## src/rtl/sram_arbiter_pkg.sv

```systemverilog
// Shared types and limits for the SRAM arbiter.
//   state_e   : controller state (INIT zero-fill, RUN arbitration)
//   MaxNumReq : largest supported requester count
//   MinNumReq : smallest supported requester count
package sram_arbiter_pkg;

  typedef enum logic [0:0] {
    INIT = 1'b0,
    RUN  = 1'b1
  } state_e;

  localparam int unsigned MinNumReq = 2;
  localparam int unsigned MaxNumReq = 4;

endpackage

```

## src/rtl/sram_arb_rr.sv

```systemverilog
// Round-robin pick: one-hot grant to the first requester at or after ptr_i.
//   req_i : per-requester request
//   ptr_i : search start position (0..NumReq-1)
//   gnt_o : one-hot grant, all-zero when nobody requests (combinational)
module sram_arb_rr #(
  parameter int unsigned NumReq = 2,
  localparam int unsigned PtrW  = (NumReq > 1) ? $clog2(NumReq) : 1
) (
  input  logic [NumReq-1:0] req_i,
  input  logic [PtrW-1:0]   ptr_i,
  output logic [NumReq-1:0] gnt_o
);

  logic [PtrW-1:0] idx;
  logic            found;

  // Walk the requesters starting at the pointer, wrapping modulo NumReq.
  always_comb begin
    gnt_o = '0;
    idx   = '0;
    found = 1'b0;
    for (int unsigned k = 0; k < NumReq; k++) begin
      idx = PtrW'((32'(ptr_i) + k) % NumReq);
      if (!found && req_i[idx]) begin
        gnt_o[idx] = 1'b1;
        found      = 1'b1;
      end
    end
  end

endmodule

```

## src/rtl/sram_arbiter.sv

```systemverilog
// Single-port SRAM arbiter with optional zero-fill after reset.
//   clk_i, rst_ni           : clock, async active-low reset
//   req_i/gnt_o             : per-requester request / same-cycle grant
//   we_i, addr_i            : per-requester write enable and word address
//   wdata_i, wmask_i        : per-requester write data and bit mask
//   rdata_o, rvalid_o       : broadcast read data, per-requester read valid
//   ram_*_o, ram_rdata_i    : single RAM port (read data 1 cycle latency)
//   init_done_o             : high while the RAM is usable (RUN)
module sram_arbiter
  import sram_arbiter_pkg::*;
#(
  parameter int unsigned Aw       = 14,
  parameter int unsigned Dw       = 32,
  parameter int unsigned NumReq   = 2,
  parameter bit          InitZero = 1'b1
) (
  input  logic                         clk_i,
  input  logic                         rst_ni,
  input  logic [NumReq-1:0]            req_i,
  output logic [NumReq-1:0]            gnt_o,
  input  logic [NumReq-1:0]            we_i,
  input  logic [NumReq-1:0][Aw-1:0]    addr_i,
  input  logic [NumReq-1:0][Dw-1:0]    wdata_i,
  input  logic [NumReq-1:0][Dw-1:0]    wmask_i,
  output logic [Dw-1:0]                rdata_o,
  output logic [NumReq-1:0]            rvalid_o,
  output logic                         ram_req_o,
  output logic                         ram_we_o,
  output logic [Aw-1:0]                ram_addr_o,
  output logic [Dw-1:0]                ram_wdata_o,
  output logic [Dw-1:0]                ram_wmask_o,
  input  logic [Dw-1:0]                ram_rdata_i,
  output logic                         init_done_o
);

  localparam int unsigned PtrW       = (NumReq > 1) ? $clog2(NumReq) : 1;
  localparam state_e      ResetState = InitZero ? INIT : RUN;

  if (NumReq < MinNumReq || NumReq > MaxNumReq) begin : g_bad_numreq
    $error("sram_arbiter: NumReq out of supported range");
  end

  state_e              state_q, state_d;
  logic [Aw-1:0]       cnt_q, cnt_d;
  logic                arm_q, arm_d;
  logic [PtrW-1:0]     ptr_q, ptr_d;
  logic [NumReq-1:0]   rvalid_q, rvalid_d;

  logic [NumReq-1:0]   rr_gnt;
  logic [PtrW-1:0]     gnt_idx;
  logic                gnt_any;

  sram_arb_rr #(
    .NumReq (NumReq)
  ) u_rr (
    .req_i  (req_i),
    .ptr_i  (ptr_q),
    .gnt_o  (rr_gnt)
  );

  // One-hot grant to binary index for the request mux.
  always_comb begin
    gnt_idx = '0;
    for (int unsigned i = 0; i < NumReq; i++) begin
      if (rr_gnt[i]) gnt_idx = PtrW'(i);
    end
  end

  assign gnt_any = |rr_gnt;

  // State and datapath registers.
  always_ff @(posedge clk_i or negedge rst_ni) begin
    if (!rst_ni) begin
      state_q  <= ResetState;
      cnt_q    <= '0;
      arm_q    <= 1'b0;
      ptr_q    <= '0;
      rvalid_q <= '0;
    end else begin
      state_q  <= state_d;
      cnt_q    <= cnt_d;
      arm_q    <= arm_d;
      ptr_q    <= ptr_d;
      rvalid_q <= rvalid_d;
    end
  end

  // Next state. arm_q holds off the first fill write until one clock after
  // reset release, so the RAM port stays idle while reset is asserted.
  always_comb begin
    state_d  = state_q;
    cnt_d    = cnt_q;
    arm_d    = 1'b1;
    ptr_d    = ptr_q;
    rvalid_d = '0;
    case (state_q)
      INIT: begin
        if (arm_q) begin
          cnt_d = cnt_q + 1'b1;
          if (cnt_q == '1) state_d = RUN;
        end
      end
      RUN: begin
        if (gnt_any) begin
          ptr_d    = (gnt_idx == PtrW'(NumReq - 1)) ? '0 : gnt_idx + 1'b1;
          rvalid_d = rr_gnt & ~we_i;
        end
      end
      default: state_d = ResetState;
    endcase
  end

  // RAM port and grant outputs.
  always_comb begin
    gnt_o       = '0;
    ram_req_o   = 1'b0;
    ram_we_o    = 1'b0;
    ram_addr_o  = '0;
    ram_wdata_o = '0;
    ram_wmask_o = '0;
    case (state_q)
      INIT: begin
        if (arm_q) begin
          ram_req_o   = 1'b1;
          ram_we_o    = 1'b1;
          ram_addr_o  = cnt_q;
          ram_wmask_o = '1;
        end
      end
      RUN: begin
        gnt_o = rr_gnt;
        if (gnt_any) begin
          ram_req_o   = 1'b1;
          ram_we_o    = we_i[gnt_idx];
          ram_addr_o  = addr_i[gnt_idx];
          ram_wdata_o = wdata_i[gnt_idx];
          ram_wmask_o = wmask_i[gnt_idx];
        end
      end
      default: ;
    endcase
  end

  assign rvalid_o    = rvalid_q;
  assign rdata_o     = ram_rdata_i;
  assign init_done_o = (state_q == RUN);

endmodule

```

## config.mk

```make
export PLATFORM = ihp-sg13g2
export DESIGN_NAME = sram_arbiter
export DESIGN_NICKNAME = d
export VERILOG_FILES = /design/src/rtl/sram_arbiter_pkg.sv /design/src/rtl/sram_arb_rr.sv /design/src/rtl/sram_arbiter.sv
export SDC_FILE = /design/constraint.sdc
export NUM_CORES = 1
export LEC_CHECK = 0
export BUFFER_PORTS_ARGS = -buffer_cell sg13g2_buf_2
export CORE_MARGIN = 24
export CORE_UTILIZATION = 38
export CTS_BUF_LIST = sg13g2_buf_4 sg13g2_buf_8 sg13g2_buf_16
export CTS_CLUSTER_SIZE = 7
export DETAILED_ROUTE_END_ITERATION = 12
export GPL_ROUTABILITY_DRIVEN = 0
export GPL_TIMING_DRIVEN = 0
export MAX_ROUTING_LAYER = Metal4
export PLACE_DENSITY = 0.84
export SLEW_MARGIN = 25
export SYNTH_ARGS = -nofsm -noshare
export SYNTH_HDL_FRONTEND = slang
export SYNTH_SLANG_ARGS = --single-unit
```

## constraint.sdc

```tcl
create_clock -name clk_i -period 1.6 [get_ports clk_i]
set_clock_uncertainty 0.1 [all_clocks]
set_input_delay 0.24 -clock clk_i [delete_from_list [all_inputs] [get_ports clk_i]]
set_output_delay 0.24 -clock clk_i [all_outputs]
set_load 0.005 [all_outputs]
```

# Word-level counts from Yosys, hierarchy flattened

Cells that the tools add are included.

Bits in registers: 19
Bits of input ports: 194
Logic and storage cells: 65

Add/subtract/negate cells: 3
$lt $le $gt $ge: 5
Eq/ne operators: 1
Muxes and demuxes: 40
Bitwise logic cells: 4
Reduce and logical (&&, ||, !) cells: 7

Operators with widths:

| operator                                                              | count |
|---|---|
| 32-bit two-way mux                                                    | 8 |
| 32-bit case mux with 2 select lines                                   | 1 |
| 14-bit two-way mux                                                    | 4 |
| 14-bit case mux with 2 select lines                                   | 1 |
| 1-bit two-way mux                                                     | 17 |
| 14-bit by 1-bit adder with 14-bit output (second input constant)      | 1 |
| 14-bit == test (second input constant)                                | 1 |
| 2-bit two-way mux                                                     | 5 |
| 1-bit by 2-bit < comparator with 1-bit output (second input constant) | 3 |
| 1-bit case mux with 2 select lines                                    | 2 |
| 2-bit AND reduction                                                   | 2 |
| 1-bit logical AND                                                     | 3 |
| 1-bit adder (second input constant)                                   | 2 |
| 2-bit AND                                                             | 1 |
| 1-bit demux with 1-bit select                                         | 2 |
| 1-bit greater-or-equal comparator (second input constant)             | 2 |
| 2-bit inverter                                                        | 1 |
| 2-bit OR                                                              | 1 |
| 2-bit OR reduction                                                    | 1 |
| 1-bit zero test                                                       | 1 |
| 1-bit inverter                                                        | 1 |

# Logic depth before layout (Yosys ltp)

Gate-level depths: netlist of the first run.

Word-level depth: 12
Depth in mapped cells: 7
Mapped depth without buffers: 4

# Modules after synthesis

From an unflattened synthesis of the first run, not the netlist that was laid out.

Cells, all modules: 375
Area, all modules: 4080.1 um^2

Modules (own cells, without submodules):

| module       | times used | cells each | area an instance (um^2) | seq. area each (um^2) |
|---|---|---|---|---|
| sram_arbiter | 1          | 371        | 4047.4                  | 930.8 |
| sram_arb_rr  | 1          | 4          | 32.7                    | 0.0 |

# Least setup slack after synthesis of the first run

Ideal clock, no wire load.

Path kind: in2out
Start: input port req_i[0]
End: output port ram_addr_o[0]
Arrival: 0.871 ns
Data required time: 1.260 ns
Setup slack: 0.389 ns
Stages on the path: 6
Cell sequence: nand2b_1 > and2_1 > buf_4 > buf_8 > mux2_1 > a21o_1

Longest elaborated chain between the ends: 11

RTL lines:

| item                                                  | line                | text |
|---|---|---|
| start: declaration                                    | sram_arbiter.sv:19  | `input logic [NumReq-1:0] req_i,` |
| 1-bit two-way mux (implied by the code) (2 in a row)  | sram_arb_rr.sv:24   | `if (!found && req_i[idx]) begin` |
| 1-bit two-way mux                                     | sram_arb_rr.sv:24   |  |
| 1-bit zero test                                       | sram_arb_rr.sv:24   |  |
| 1-bit logical AND                                     | sram_arb_rr.sv:24   |  |
| 2-bit two-way mux (*)                                 | sram_arb_rr.sv:24   |  |
| 1-bit two-way mux                                     | sram_arbiter.sv:65  | `if (rr_gnt[i]) gnt_idx = PtrW'(i);` |
| 14-bit two-way mux (implied by the code) (2 in a row) | sram_arbiter.sv:135 | `ram_addr_o = addr_i[gnt_idx];` |
| 14-bit two-way mux (*)                                | sram_arbiter.sv:132 | `if (gnt_any) begin` |
| 14-bit case mux with 2 select lines (*)               | sram_arbiter.sv:121 | `case (state_q)` |
| end: declaration                                      | sram_arbiter.sv:29  | `output logic [Aw-1:0] ram_addr_o,` |

Mark *: on every way between the ends. The rest lies on a longest branch, timed or not. The select of a mux whose other input is x is not followed.

# Worst setup path after layout of the first run

Start: register ptr_q
End: output port ram_wdata_o[26]

Longest elaborated chain between the ends: 12

RTL lines:

| item                                                                                              | line                                 | text |
|---|---|---|
| start: declaration                                                                                | sram_arbiter.sv:46                   | `logic [PtrW-1:0] ptr_q, ptr_d;` |
| start signal: assignment                                                                          | sram_arbiter.sv:83                   | `ptr_q <= ptr_d;` |
| 1-bit adder, or another cell as far along                                                         | sram_arb_rr.sv:23                    | `idx = PtrW'((32'(ptr_i) + k) % NumReq);` |
| 1-bit by 2-bit < comparator with 1-bit output (implied by the code), or another cell as far along | sram_arb_rr.sv:25                    | `gnt_o[idx] = 1'b1;` |
| 1-bit logical AND (implied by the code) or 1-bit two-way mux (tied branches)                      | sram_arb_rr.sv:25                    |  |
| 1-bit two-way mux (implied by the code) or 1-bit demux with 1-bit select (tied branches)          | sram_arb_rr.sv:25                    |  |
| 1-bit demux with 1-bit select or 2-bit two-way mux (tied branches)                                | sram_arb_rr.sv:25, sram_arb_rr.sv:24 |  |
| 2-bit OR (no line)                                                                                | --                                   |  |
| 2-bit two-way mux (*)                                                                             | sram_arb_rr.sv:24                    |  |
| 1-bit two-way mux                                                                                 | sram_arbiter.sv:65                   |  |
| 32-bit two-way mux (implied by the code) (2 in a row)                                             | sram_arbiter.sv:136                  | `ram_wdata_o = wdata_i[gnt_idx];` |
| 32-bit two-way mux (*)                                                                            | sram_arbiter.sv:132                  |  |
| 32-bit two-way mux (*)                                                                            | sram_arbiter.sv:121                  |  |
| end: declaration                                                                                  | sram_arbiter.sv:30                   | `output logic [Dw-1:0] ram_wdata_o,` |

Marked as above.

==> results of run 1 <==
## logic make-up after synthesis
group | count (synthesis)
other | 1
AO/OA/AOI/OAI | 84
XOR/XNOR | 14
multiplexers | 46
AND/OR/NAND/NOR | 110
buffers and inverters | 61
flip-flops | 19
## where the power goes
| part | total [uW] | switching [uW] | internal (uW) |
|---|---|---|---|
| Combinational | 610 | 241 | 369 |
| Sequential | 809 | 57.9 | 751 |
| Clock | 221 | 104 | 117 |
## through the flow
stage	instances	hold WS (ns)	util (%)	total power, uW
finish	652	0.0816	69.4	1640
global route	652	0.0730	69.4	1720
CTS	651	0.0791	67.2	1620
detailed placement	641	0.181	64.8	1380
global placement	613	0.183	63.0	1340
floorplan	335	0.168	-	1070
## registers in the layout, indices dropped and copies added, names as in the netlist
register and flops:
ptr_q 1, cnt_q 14, rvalid_o 2, arm_q 1
init_done_o 1
## Yosys cell counts, drive strengths merged
| master | count |
|---|---|
| nand2 | 72 |
| buf | 58 |
| nand4 | 3 |
| and2 | 18 |
| xor2 | 4 |
| tiehi | 1 |
| mux2 | 46 |
| inv | 3 |
| xnor2 | 10 |
| and4 | 1 |
| a21o | 47 |
| o21ai | 2 |
| nand3 | 3 |
| nand2b | 2 |
| nor3 | 4 |
| dfrbpq | 19 |
| nor2 | 3 |
| nand3b | 1 |
| nor2b | 3 |
| a21oi | 34 |
| a22oi | 1 |
## per-layer routing
metal / GRT usage (%) / share of wire (%) / up-vias
Metal4: 0.247 / 2.3 / 0
Metal1: - / - / 1752
Metal2: 29.0 / 58 / 1572
Metal3: 15.2 / 40 / 82
Metal5: - / 0 / -
## how the worst max path moves through the flow
stage	startpoint	end	slack [ns]
floorplan	req_i[0]	ram_addr_o[0]	0.39
global placement	req_i[0]	ram_wdata_o[18]	0.13
detailed placement	req_i[0]	ram_wdata_o[18]	-0.26
CTS	ptr_q$_DFFE_PN0P_	ram_wdata_o[9]	0.01
global route	ptr_q$_DFFE_PN0P_	ram_wdata_o[26]	-0.009
finish	ptr_q$_DFFE_PN0P_	ram_wdata_o[26]	0.06
## final cells by class
| type | instances | area, sq um |
|---|---|---|
| Buffer | 58 | 575 |
| Clock buffer | 5 | 72.6 |
| Clock inverter | 1 | 5.44 |
| Fill cell | 541 | 3330 |
| Inverter | 3 | 16.3 |
| Multi-Input combinational cell | 254 | 2940 |
| Sequential cell | 19 | 931 |
| Tie cell | 1 | 7.26 |
| Timing Repair Buffer | 311 | 3000 |
## worst reg2reg max path: cells and delay by family (launching register included)
kind | cells | stage delay (ns)
flip-flops | 1 | 0.20
XOR/XNOR | 1 | 0.12
buffers and inverters | 1 | 0.09
AND/OR/NAND/NOR | 3 | 0.71
## timing repair
action / 4_1_cts / 5_1_grt
pin swaps: 1 / 0
hold buffers: 0 / 0
endpoints found under the setup margin: 73 / 66
setup buffers: 4 / 1
gates resized for setup: 35 / 40
==> impl_metrics.json, run 1 <==
{
  "status": "completed",
  "holdPathEnd": "rvalid_o[0]$_DFF_PN0_",
  "grt_max_degree": 9,
  "cts_max_path_buffers": 2,
  "power_density_nw_per_um2": 217,
  "peakVddDrop_mv": 3.26,
  "final_hold_viol_count": 0,
  "synthXorXnorAreaFrac_pct": 4.70,
  "wl_metal3_um": 8200,
  "yosys.area.top_type_share_pct": 21.5,
  "timing.rr.start": "init_done_o$_DFF_PN0_",
  "dieArea_sq_um": 23900,
  "io_pins": 311,
  "grt_pass1_vias": 3411,
  "stdcell_area_sq_um": 7540,
  "yosysWarnings": 1,
  "wl_um": 20700,
  "dp_hpwl_um": 18200,
  "hold_start": "we_i[0]",
  "routedWlPerCell_um": 31.7,
  "layout_setup_ws_ns": 0.0623,
  "antenna_found_initial": 0,
  "rows": 27,
  "finalSetupViolCount": 0,
  "drt-metal2-wl_um": 12000,
  "drv_slew": 0,
  "crit_path_max_incr_delay_ns": 0.18,
  "place_worst_setup_slack_ns": -0.264,
  "clk_pin_slew_worst_paths_ns": 0.04,
  "vias": 3406,
  "grt_overflow": 0,
  "htree_levels": 2,
  "arrival_ns": 1.20,
  "syn_inst": 335,
  "min_path_cells": 2,
  "synth-simple-area-share_pct": 20.4,
  "clkLatencyLatePin_ns": 0.18,
  "drive_gt1_share_pct": 51.5,
  "nWellTaps": 0,
  "grt_first_pass_wirelength_um": 27700,
  "drt.antenna.violating_nets": 0,
  "critPathLaunchType": "flop",
  "numClockSinks": 19,
  "cts_root_buf": "buf_4",
  "synthMuxAreaShare_pct": 19.3,
  "max_slew.worst_pin.slew_ns": 0.263,
  "required_ns": 1.26,
  "slew_headroom_pct": 89.5,
  "nets": 847,
  "synth_nets": 529,
  "path_depth": 10,
  "min_period_ns": 1.54,
  "dr_wl_metal4_um": 472,
  "synth-seq-area-share_pct": 21.5,
  "final_cell_mix": "288 x buf_2, 68 x nand2_1, 56 x buf_1",
  "worst-r2r-setup-slack_ns": 0.28,
  "drv_fanout": 0,
  "crit_fanout": 8,
  "drt_iter0_drc": 194,
  "max_freq_ghz": 0.650,
  "cap_violations": 0,
  "synth_top_area_cell": "dfrbpq_1",
  "ys_types": 25,
  "syn-cell-area_sq_um": 4330,
  "crit_slowest_cell": "dfrbpq_1",
  "hold_path.class": "primary input to flop",
  "port_buffers": 278,
  "crit_buf_inv": 6,
  "crit_type": "flop to primary output",
  "cp_common_cell": "buf_8",
  "numCtsBuffers": 5,
  "synth-compound-area-share_pct": 21.6,
  "avgViaCountPerCell": 5.22,
  "fp.dieW_um": 155,
  "finalCritPeriodShare_pct": 96.1,
  "synth_comb_area_leader": "compound AO/OA/AOI/OAI gates",
  "layout_commonest_cell": "buf_2",
  "endpoint_kind": "primary output",
  "reg2reg_to": "cnt_q[10]$_DFFE_PN0P_",
  "die_h_um": 155,
  "dr.pass1.iters": 4,
  "diodes": 0,
  "ys_ff_latch": 19,
  "rr_worst_depth": 5,
  "drcViolationCount": 0,
  "placed_cell_area_sq_um": 7050,
  "coreArea_sq_um": 10900,
  "grtUsageTotal_pct": 14.8,
  "path_delay_family": "buffers and inverters",
  "cts_tree": "built",
  "ys_top_cells_by_area": "dfrbpq_1 22%, mux2_1 19%, a21o_1 14%, nand2_1 12%, buf_1 8.2%",
  "p_leak_uw": 0.276,
  "crit_chain": "nand2b_1, and2_1, buf_8, buf_8, buf_8, buf_8, buf_8, nand2_1, a21oi_2, buf_2",
  "areaGrowthSynthToFinish_pct": 74.4,
  "tns_ns": 0,
  "start_util_pct": 39.8,
  "avgSynthCellArea_sq_um": 12.9
}
(Power assumes the default switching activity.)
==> run 2: changes to the inputs <==
--- a/config.mk
+++ b/config.mk
@@ -6,15 +6,17 @@
 export NUM_CORES = 1
 export LEC_CHECK = 0
 export BUFFER_PORTS_ARGS = -buffer_cell sg13g2_buf_2
+export CELL_PAD_IN_SITES_DETAIL_PLACEMENT = 1
+export CELL_PAD_IN_SITES_GLOBAL_PLACEMENT = 1
 export CORE_MARGIN = 24
-export CORE_UTILIZATION = 38
+export CORE_UTILIZATION = 24
 export CTS_BUF_LIST = sg13g2_buf_4 sg13g2_buf_8 sg13g2_buf_16
 export CTS_CLUSTER_SIZE = 7
 export DETAILED_ROUTE_END_ITERATION = 12
 export GPL_ROUTABILITY_DRIVEN = 0
 export GPL_TIMING_DRIVEN = 0
 export MAX_ROUTING_LAYER = Metal4
-export PLACE_DENSITY = 0.84
+export PLACE_DENSITY_LB_ADDON = 0.1
 export SLEW_MARGIN = 25
 export SYNTH_ARGS = -nofsm -noshare
 export SYNTH_HDL_FRONTEND = slang
==> impl_metrics.json, run 2 (synthesized netlist as in run 1, its figures left out) <==
{
  "numClockSinks": 19,
  "critPathLaunchType": "flop",
  "dr.pass1.iters": 4,
  "placed_cell_area_sq_um": 7050,
  "tns_ns": 0,
  "drive_gt1_share_pct": 53.6,
  "worst-r2r-setup-slack_ns": 0.25,
  "critPathLaunch": "ptr_q$_DFFE_PN0P_",
  "path_depth": 8,
  "crit_type": "flop to primary output",
  "grt_pass1_vias": 3564,
  "required_ns": 1.26,
  "nets": 848,
  "timing.rr.start": "init_done_o$_DFF_PN0_",
  "crit_buf_inv": 4,
  "cp_common_cell": "buf_8",
  "nWellTaps": 0,
  "htree_levels": 2,
  "dp_hpwl_um": 20600,
  "drt_iter0_drc": 129,
  "crit_slowest_cell": "dfrbpq_1",
  "layout_setup_ws_ns": 0.0618,
  "slew_headroom_pct": 89.2,
  "dp_cells": 641,
  "hold_path.class": "primary input to flop",
  "drt-metal2-wl_um": 13200,
  "dieArea_sq_um": 33200,
  "cts_tree": "built",
  "rsz0062_at_grt": "yes",
  "cts_root_buf": "buf_4",
  "numCtsBuffers": 5,
  "finalSetupViolCount": 0,
  "cts_max_path_buffers": 2,
  "wl_metal3_um": 9490,
  "crit_path_max_incr_delay_ns": 0.18,
  "rows": 34,
  "max_freq_ghz": 0.650,
  "layout_commonest_cell": "buf_2",
  "coreArea_sq_um": 17200,
  "drv_fanout": 0,
  "vias": 3301,
  "rr_worst_depth": 5,
  "stdcell_area_sq_um": 7700,
  "final_hold_viol_count": 0,
  "crit_fanout": 8,
  "grt_max_degree": 9,
  "finalCritPeriodShare_pct": 96.1,
  "io_pins": 311,
  "peakVddDrop_mv": 3.78,
  "min_period_ns": 1.54,
  "drt.antenna.violating_nets": 0,
  "timing.hold.ws_ns": 0.0732,
  "endpoint_kind": "primary output",
  "arrival_ns": 1.20,
  "cp-endpoint": "ram_wmask_o[1]",
  "final_cell_mix": "292 x buf_2, 63 x nand2_1, 53 x buf_1",
  "status": "completed",
  "port_buffers": 278,
  "grt_first_pass_wirelength_um": 31000,
  "grtUsageTotal_pct": 12.0,
  "p_leak_uw": 0.583,
  "clkLatencyLatePin_ns": 0.18,
  "grt_overflow": 0,
  "routedWlPerCell_um": 35.2,
  "die_h_um": 182,
  "avgViaCountPerCell": 5.06,
  "power_density_nw_per_um2": 214,
  "fp.dieW_um": 182,
  "path_delay_family": "buffers and inverters",
  "clk_pin_slew_worst_paths_ns": 0.04,
  "crit_chain": "nand2b_2, and2_1, buf_8, buf_8, buf_8, mux2_1, a21o_1, buf_2",
  "drcViolationCount": 0,
  "drv_slew": 0,
  "areaGrowthSynthToFinish_pct": 78.0,
  "multi_input_area_sq_um": 2980,
  "seq_area_sq_um": 931,
  "reg2reg_to": "cnt_q[10]$_DFFE_PN0P_",
  "place_worst_setup_slack_ns": -0.287,
  "max_slew.worst_pin.slew_ns": 0.271,
  "layout.cells.non_filler": 653,
  "diodes": 0,
  "top_register": "cnt_q",
  "wl_um": 23000,
  "antenna_found_initial": 0,
  "start_util_pct": 25.1,
  "cap_violations": 0,
  "largest_register_ff_count": 14,
  "fillers": 1357,
  "dr_wl_metal4_um": 276
}
-- run 2: cell count changes in the layout (fill, tap and decap cells not counted), sizes merged --
| cell | before | now |
|---|---|---|
| buf | 374 | 375 |
-- run 2: how the worst min path moves through the flow --
stage	start	to	cells after the start
2_1_floorplan	cnt_q[10]$_DFFE_PN0P_	cnt_q[10]$_DFFE_PN0P_	1
3_3_place_gp	cnt_q[6]$_DFFE_PN0P_	cnt_q[6]$_DFFE_PN0P_	1
3_5_place_dp	init_done_o$_DFF_PN0_	init_done_o$_DFF_PN0_	1
4_1_cts	we_i[1]	rvalid_o[1]$_DFF_PN0_	2
5_1_grt	we_i[1]	rvalid_o[1]$_DFF_PN0_	2
6_report	we_i[1]	rvalid_o[1]$_DFF_PN0_	2
-- run 2: repair_timing --
action,CTS,global route
cloned,0,0
setup buffers,2,4
resized for setup,50,44
pin swaps,1,5
hold buffers,0,0
endpoints found under the setup margin,77,64
-- run 2: routing by layer --
layer	up-vias	share of wire, %	track usage, %
Metal4	0	1.2	0
Metal5	-	0	-
Metal3	30	41	12.8
Metal2	1510	57	23.0
Metal1	1761	-	-
-- run 2: per-stage QoR --
stage                     utilization [%]  power, uW
after floorplan                         -       1070
after global placement               39.8       1360
after detailed placement             41.0       1390
after CTS                            43.1       1640
after global routing                 44.7       1740
final                                44.7       1650
-- run 2: where the power goes --
part           total [uW]  switching (uW)  internal [uW]
sequential            803            51.9            751
clock                 221             104            117
combinational         624             245            379
-- run 2: worst register-to-register path, stage delays in order (launching register included) --
cell,delay [ns]
dfrbpq_1,0.19
buf_4,0.10
nand3b_1,0.24
nor3_2,0.29
nand4_1,0.19
xnor2_1,0.12
-- run 2: layout make-up --
cell class	instances	area share, %
Sequential cell	19	12.1
Inverter	3	0.212
Clock buffer	5	0.943
Multi-Input combinational cell	254	38.8
Clock inverter	1	0.0707
Timing Repair Buffer	312	40.0
Tie cell	1	0.0943
Buffer	58	7.85
==> run 3: changes to the inputs <==
--- a/config.mk
+++ b/config.mk
@@ -5,7 +5,7 @@
 export SDC_FILE = /design/constraint.sdc
 export NUM_CORES = 1
 export LEC_CHECK = 0
-export BUFFER_PORTS_ARGS = -buffer_cell sg13g2_buf_2
+export BUFFER_PORTS_ARGS = -buffer_cell sg13g2_buf_1
 export CELL_PAD_IN_SITES_DETAIL_PLACEMENT = 1
 export CELL_PAD_IN_SITES_GLOBAL_PLACEMENT = 1
 export CORE_MARGIN = 24
==> impl_metrics.json, run 3 (synthesized netlist as in run 1, its figures left out) <==
{
  "dieArea_sq_um": 33200,
  "gr-usage-metal3_pct": 12.5,
  "dr_wl_metal4_um": 211,
  "numClockSinks": 19,
  "drv_fanout": 0,
  "layout_commonest_cell": "buf_1",
  "crit_type": "flop to primary output",
  "grt_max_degree": 9,
  "grt_overflow": 0,
  "drt_iter0_drc": 143,
  "final_hold_viol_count": 0,
  "drcViolationCount": 0,
  "nWellTaps": 0,
  "largest_register_ff_count": 14,
  "drt.antenna.violating_nets": 0,
  "io_pins": 311,
  "wl_metal3_um": 9220,
  "start_util_pct": 25.1,
  "drt-metal2-wl_um": 12700,
  "required_ns": 1.26,
  "diodes": 0,
  "gr-usage-metal2_pct": 22.5,
  "crit_fanout": 8,
  "clkLatencyLatePin_ns": 0.19,
  "top_register": "cnt_q",
  "port_buffers": 278,
  "grt_pass1_vias": 3462,
  "grt_first_pass_wirelength_um": 30500,
  "nets": 851,
  "critPathLaunchType": "flop",
  "avgViaCountPerCell": 5.05,
  "use_metal4_pct": 0,
  "endpoint_kind": "primary output",
  "antenna_found_initial": 0,
  "min_period_ns": 1.53,
  "finalCritPeriodShare_pct": 95.7,
  "max_slew.worst_pin.slew_ns": 0.253,
  "slew_headroom_pct": 89.9,
  "htree_levels": 2,
  "grtUsageTotal_pct": 11.8,
  "final_core_util_pct": 42.0,
  "clk_pin_slew_worst_paths_ns": 0.04,
  "die_h_um": 182,
  "status": "completed",
  "cap_violations": 0,
  "postCtsHoldBufs": 0,
  "power_density_nw_per_um2": 220,
  "tns_ns": 0,
  "p_leak_uw": 0.593,
  "fp.dieW_um": 182,
  "dr.pass1.iters": 4,
  "rows": 34,
  "hold_path.class": "primary input to flop",
  "coreArea_sq_um": 17200,
  "vias": 3315,
  "numCtsBuffers": 5,
  "drive_gt1_share_pct": 14.2,
  "areaGrowthSynthToFinish_pct": 66.9,
  "dp_hpwl_um": 20100,
  "peakVddDrop_mv": 4.38,
  "drv_slew": 0,
  "final_cell_mix": "312 x buf_1, 61 x nand2_1, 47 x a21o_1",
  "finalSetupViolCount": 0,
  "routedWlPerCell_um": 33.7,
  "cts_tree": "built",
  "wl_um": 22100,
  "arrival_ns": 1.19,
  "cts_max_path_buffers": 2,
  "max_freq_ghz": 0.653,
  "cts_root_buf": "buf_4",
  "top_usage_layer": "Metal2"
}
==> run 3: what timing repair did <==
action | in CTS | in global routing
gates resized for setup | 44 | 72
pin swaps | 0 | 0
setup endpoints to repair | 78 | 64
setup buffers | 5 | 4
==> run 3: report_power, final <==
part / total, uW / switching, uW / internal, uW
registers: 806 / 54.5 / 751
clock network: 225 / 108 / 117
logic: 556 / 241 / 315
==> run 3: worst paths after layout <==
check | startpoint | to | slack [ns] | depth (start not counted)
max | ptr_q$_DFFE_PN0P_ | ram_wmask_o[24] | 0.07 | 8
min | we_i[1] | rvalid_o[1]$_DFF_PN0_ | 0.08 | 2
max reg2reg | init_done_o$_DFF_PN0_ | cnt_q[10]$_DFFE_PN0P_ | 0.27 | 5
min reg2reg | init_done_o$_DFF_PN0_ | init_done_o$_DFF_PN0_ | 0.19 | 1
max in group asynchronous | rst_ni | init_done_o$_DFF_PN0_ | 0.65 | 3
min in group asynchronous | rst_ni | rvalid_o[1]$_DFF_PN0_ | 0.17 | 1
==> run 3: per-stage QoR <==
step / worst slack [ns] / power, uW / hold WS [ns] / std cells / instance area [sq um]
finish: 0.0689 / 1590 / 0.0760 / 656 / 7220
global route: -0.00342 / 1680 / 0.0706 / 656 / 7220
CTS: 0.00362 / 1570 / 0.0691 / 652 / 6860
detailed placement: -0.280 / 1320 / 0.178 / 641 / 6550
global placement: 0.0665 / 1290 / 0.184 / 613 / 6340
floorplan: 0.389 / 1070 / 0.168 / 335 / 4330
==> run 3: layout make-up <==
| cell class | count | area (sq um) |
|---|---|---|
| Buffer | 58 | 584 |
| Clock buffer | 5 | 72.6 |
| Clock inverter | 1 | 5.44 |
| Fill cell | 1393 | 9990 |
| Inverter | 3 | 16.3 |
| Multi-Input combinational cell | 254 | 2980 |
| Sequential cell | 19 | 931 |
| Tie cell | 1 | 7.26 |
| Timing Repair Buffer | 315 | 2630 |
==> run 3: worst max-delay path, cell delays in order, from the launching register on <==
cell      delay [ns]
dfrbpq_1        0.18
nand2b_1        0.08
and2_1          0.11
buf_8           0.10
buf_8           0.08
buf_8           0.08
mux2_1          0.16
a21o_1          0.12
buf_1           0.10
==> run 3: per-layer routing <==
metal	share of wire (%)	vias up
Metal1	-	1760
Metal2	57	1519
Metal3	42	36
Metal4	0.95	0
Metal5	0	-
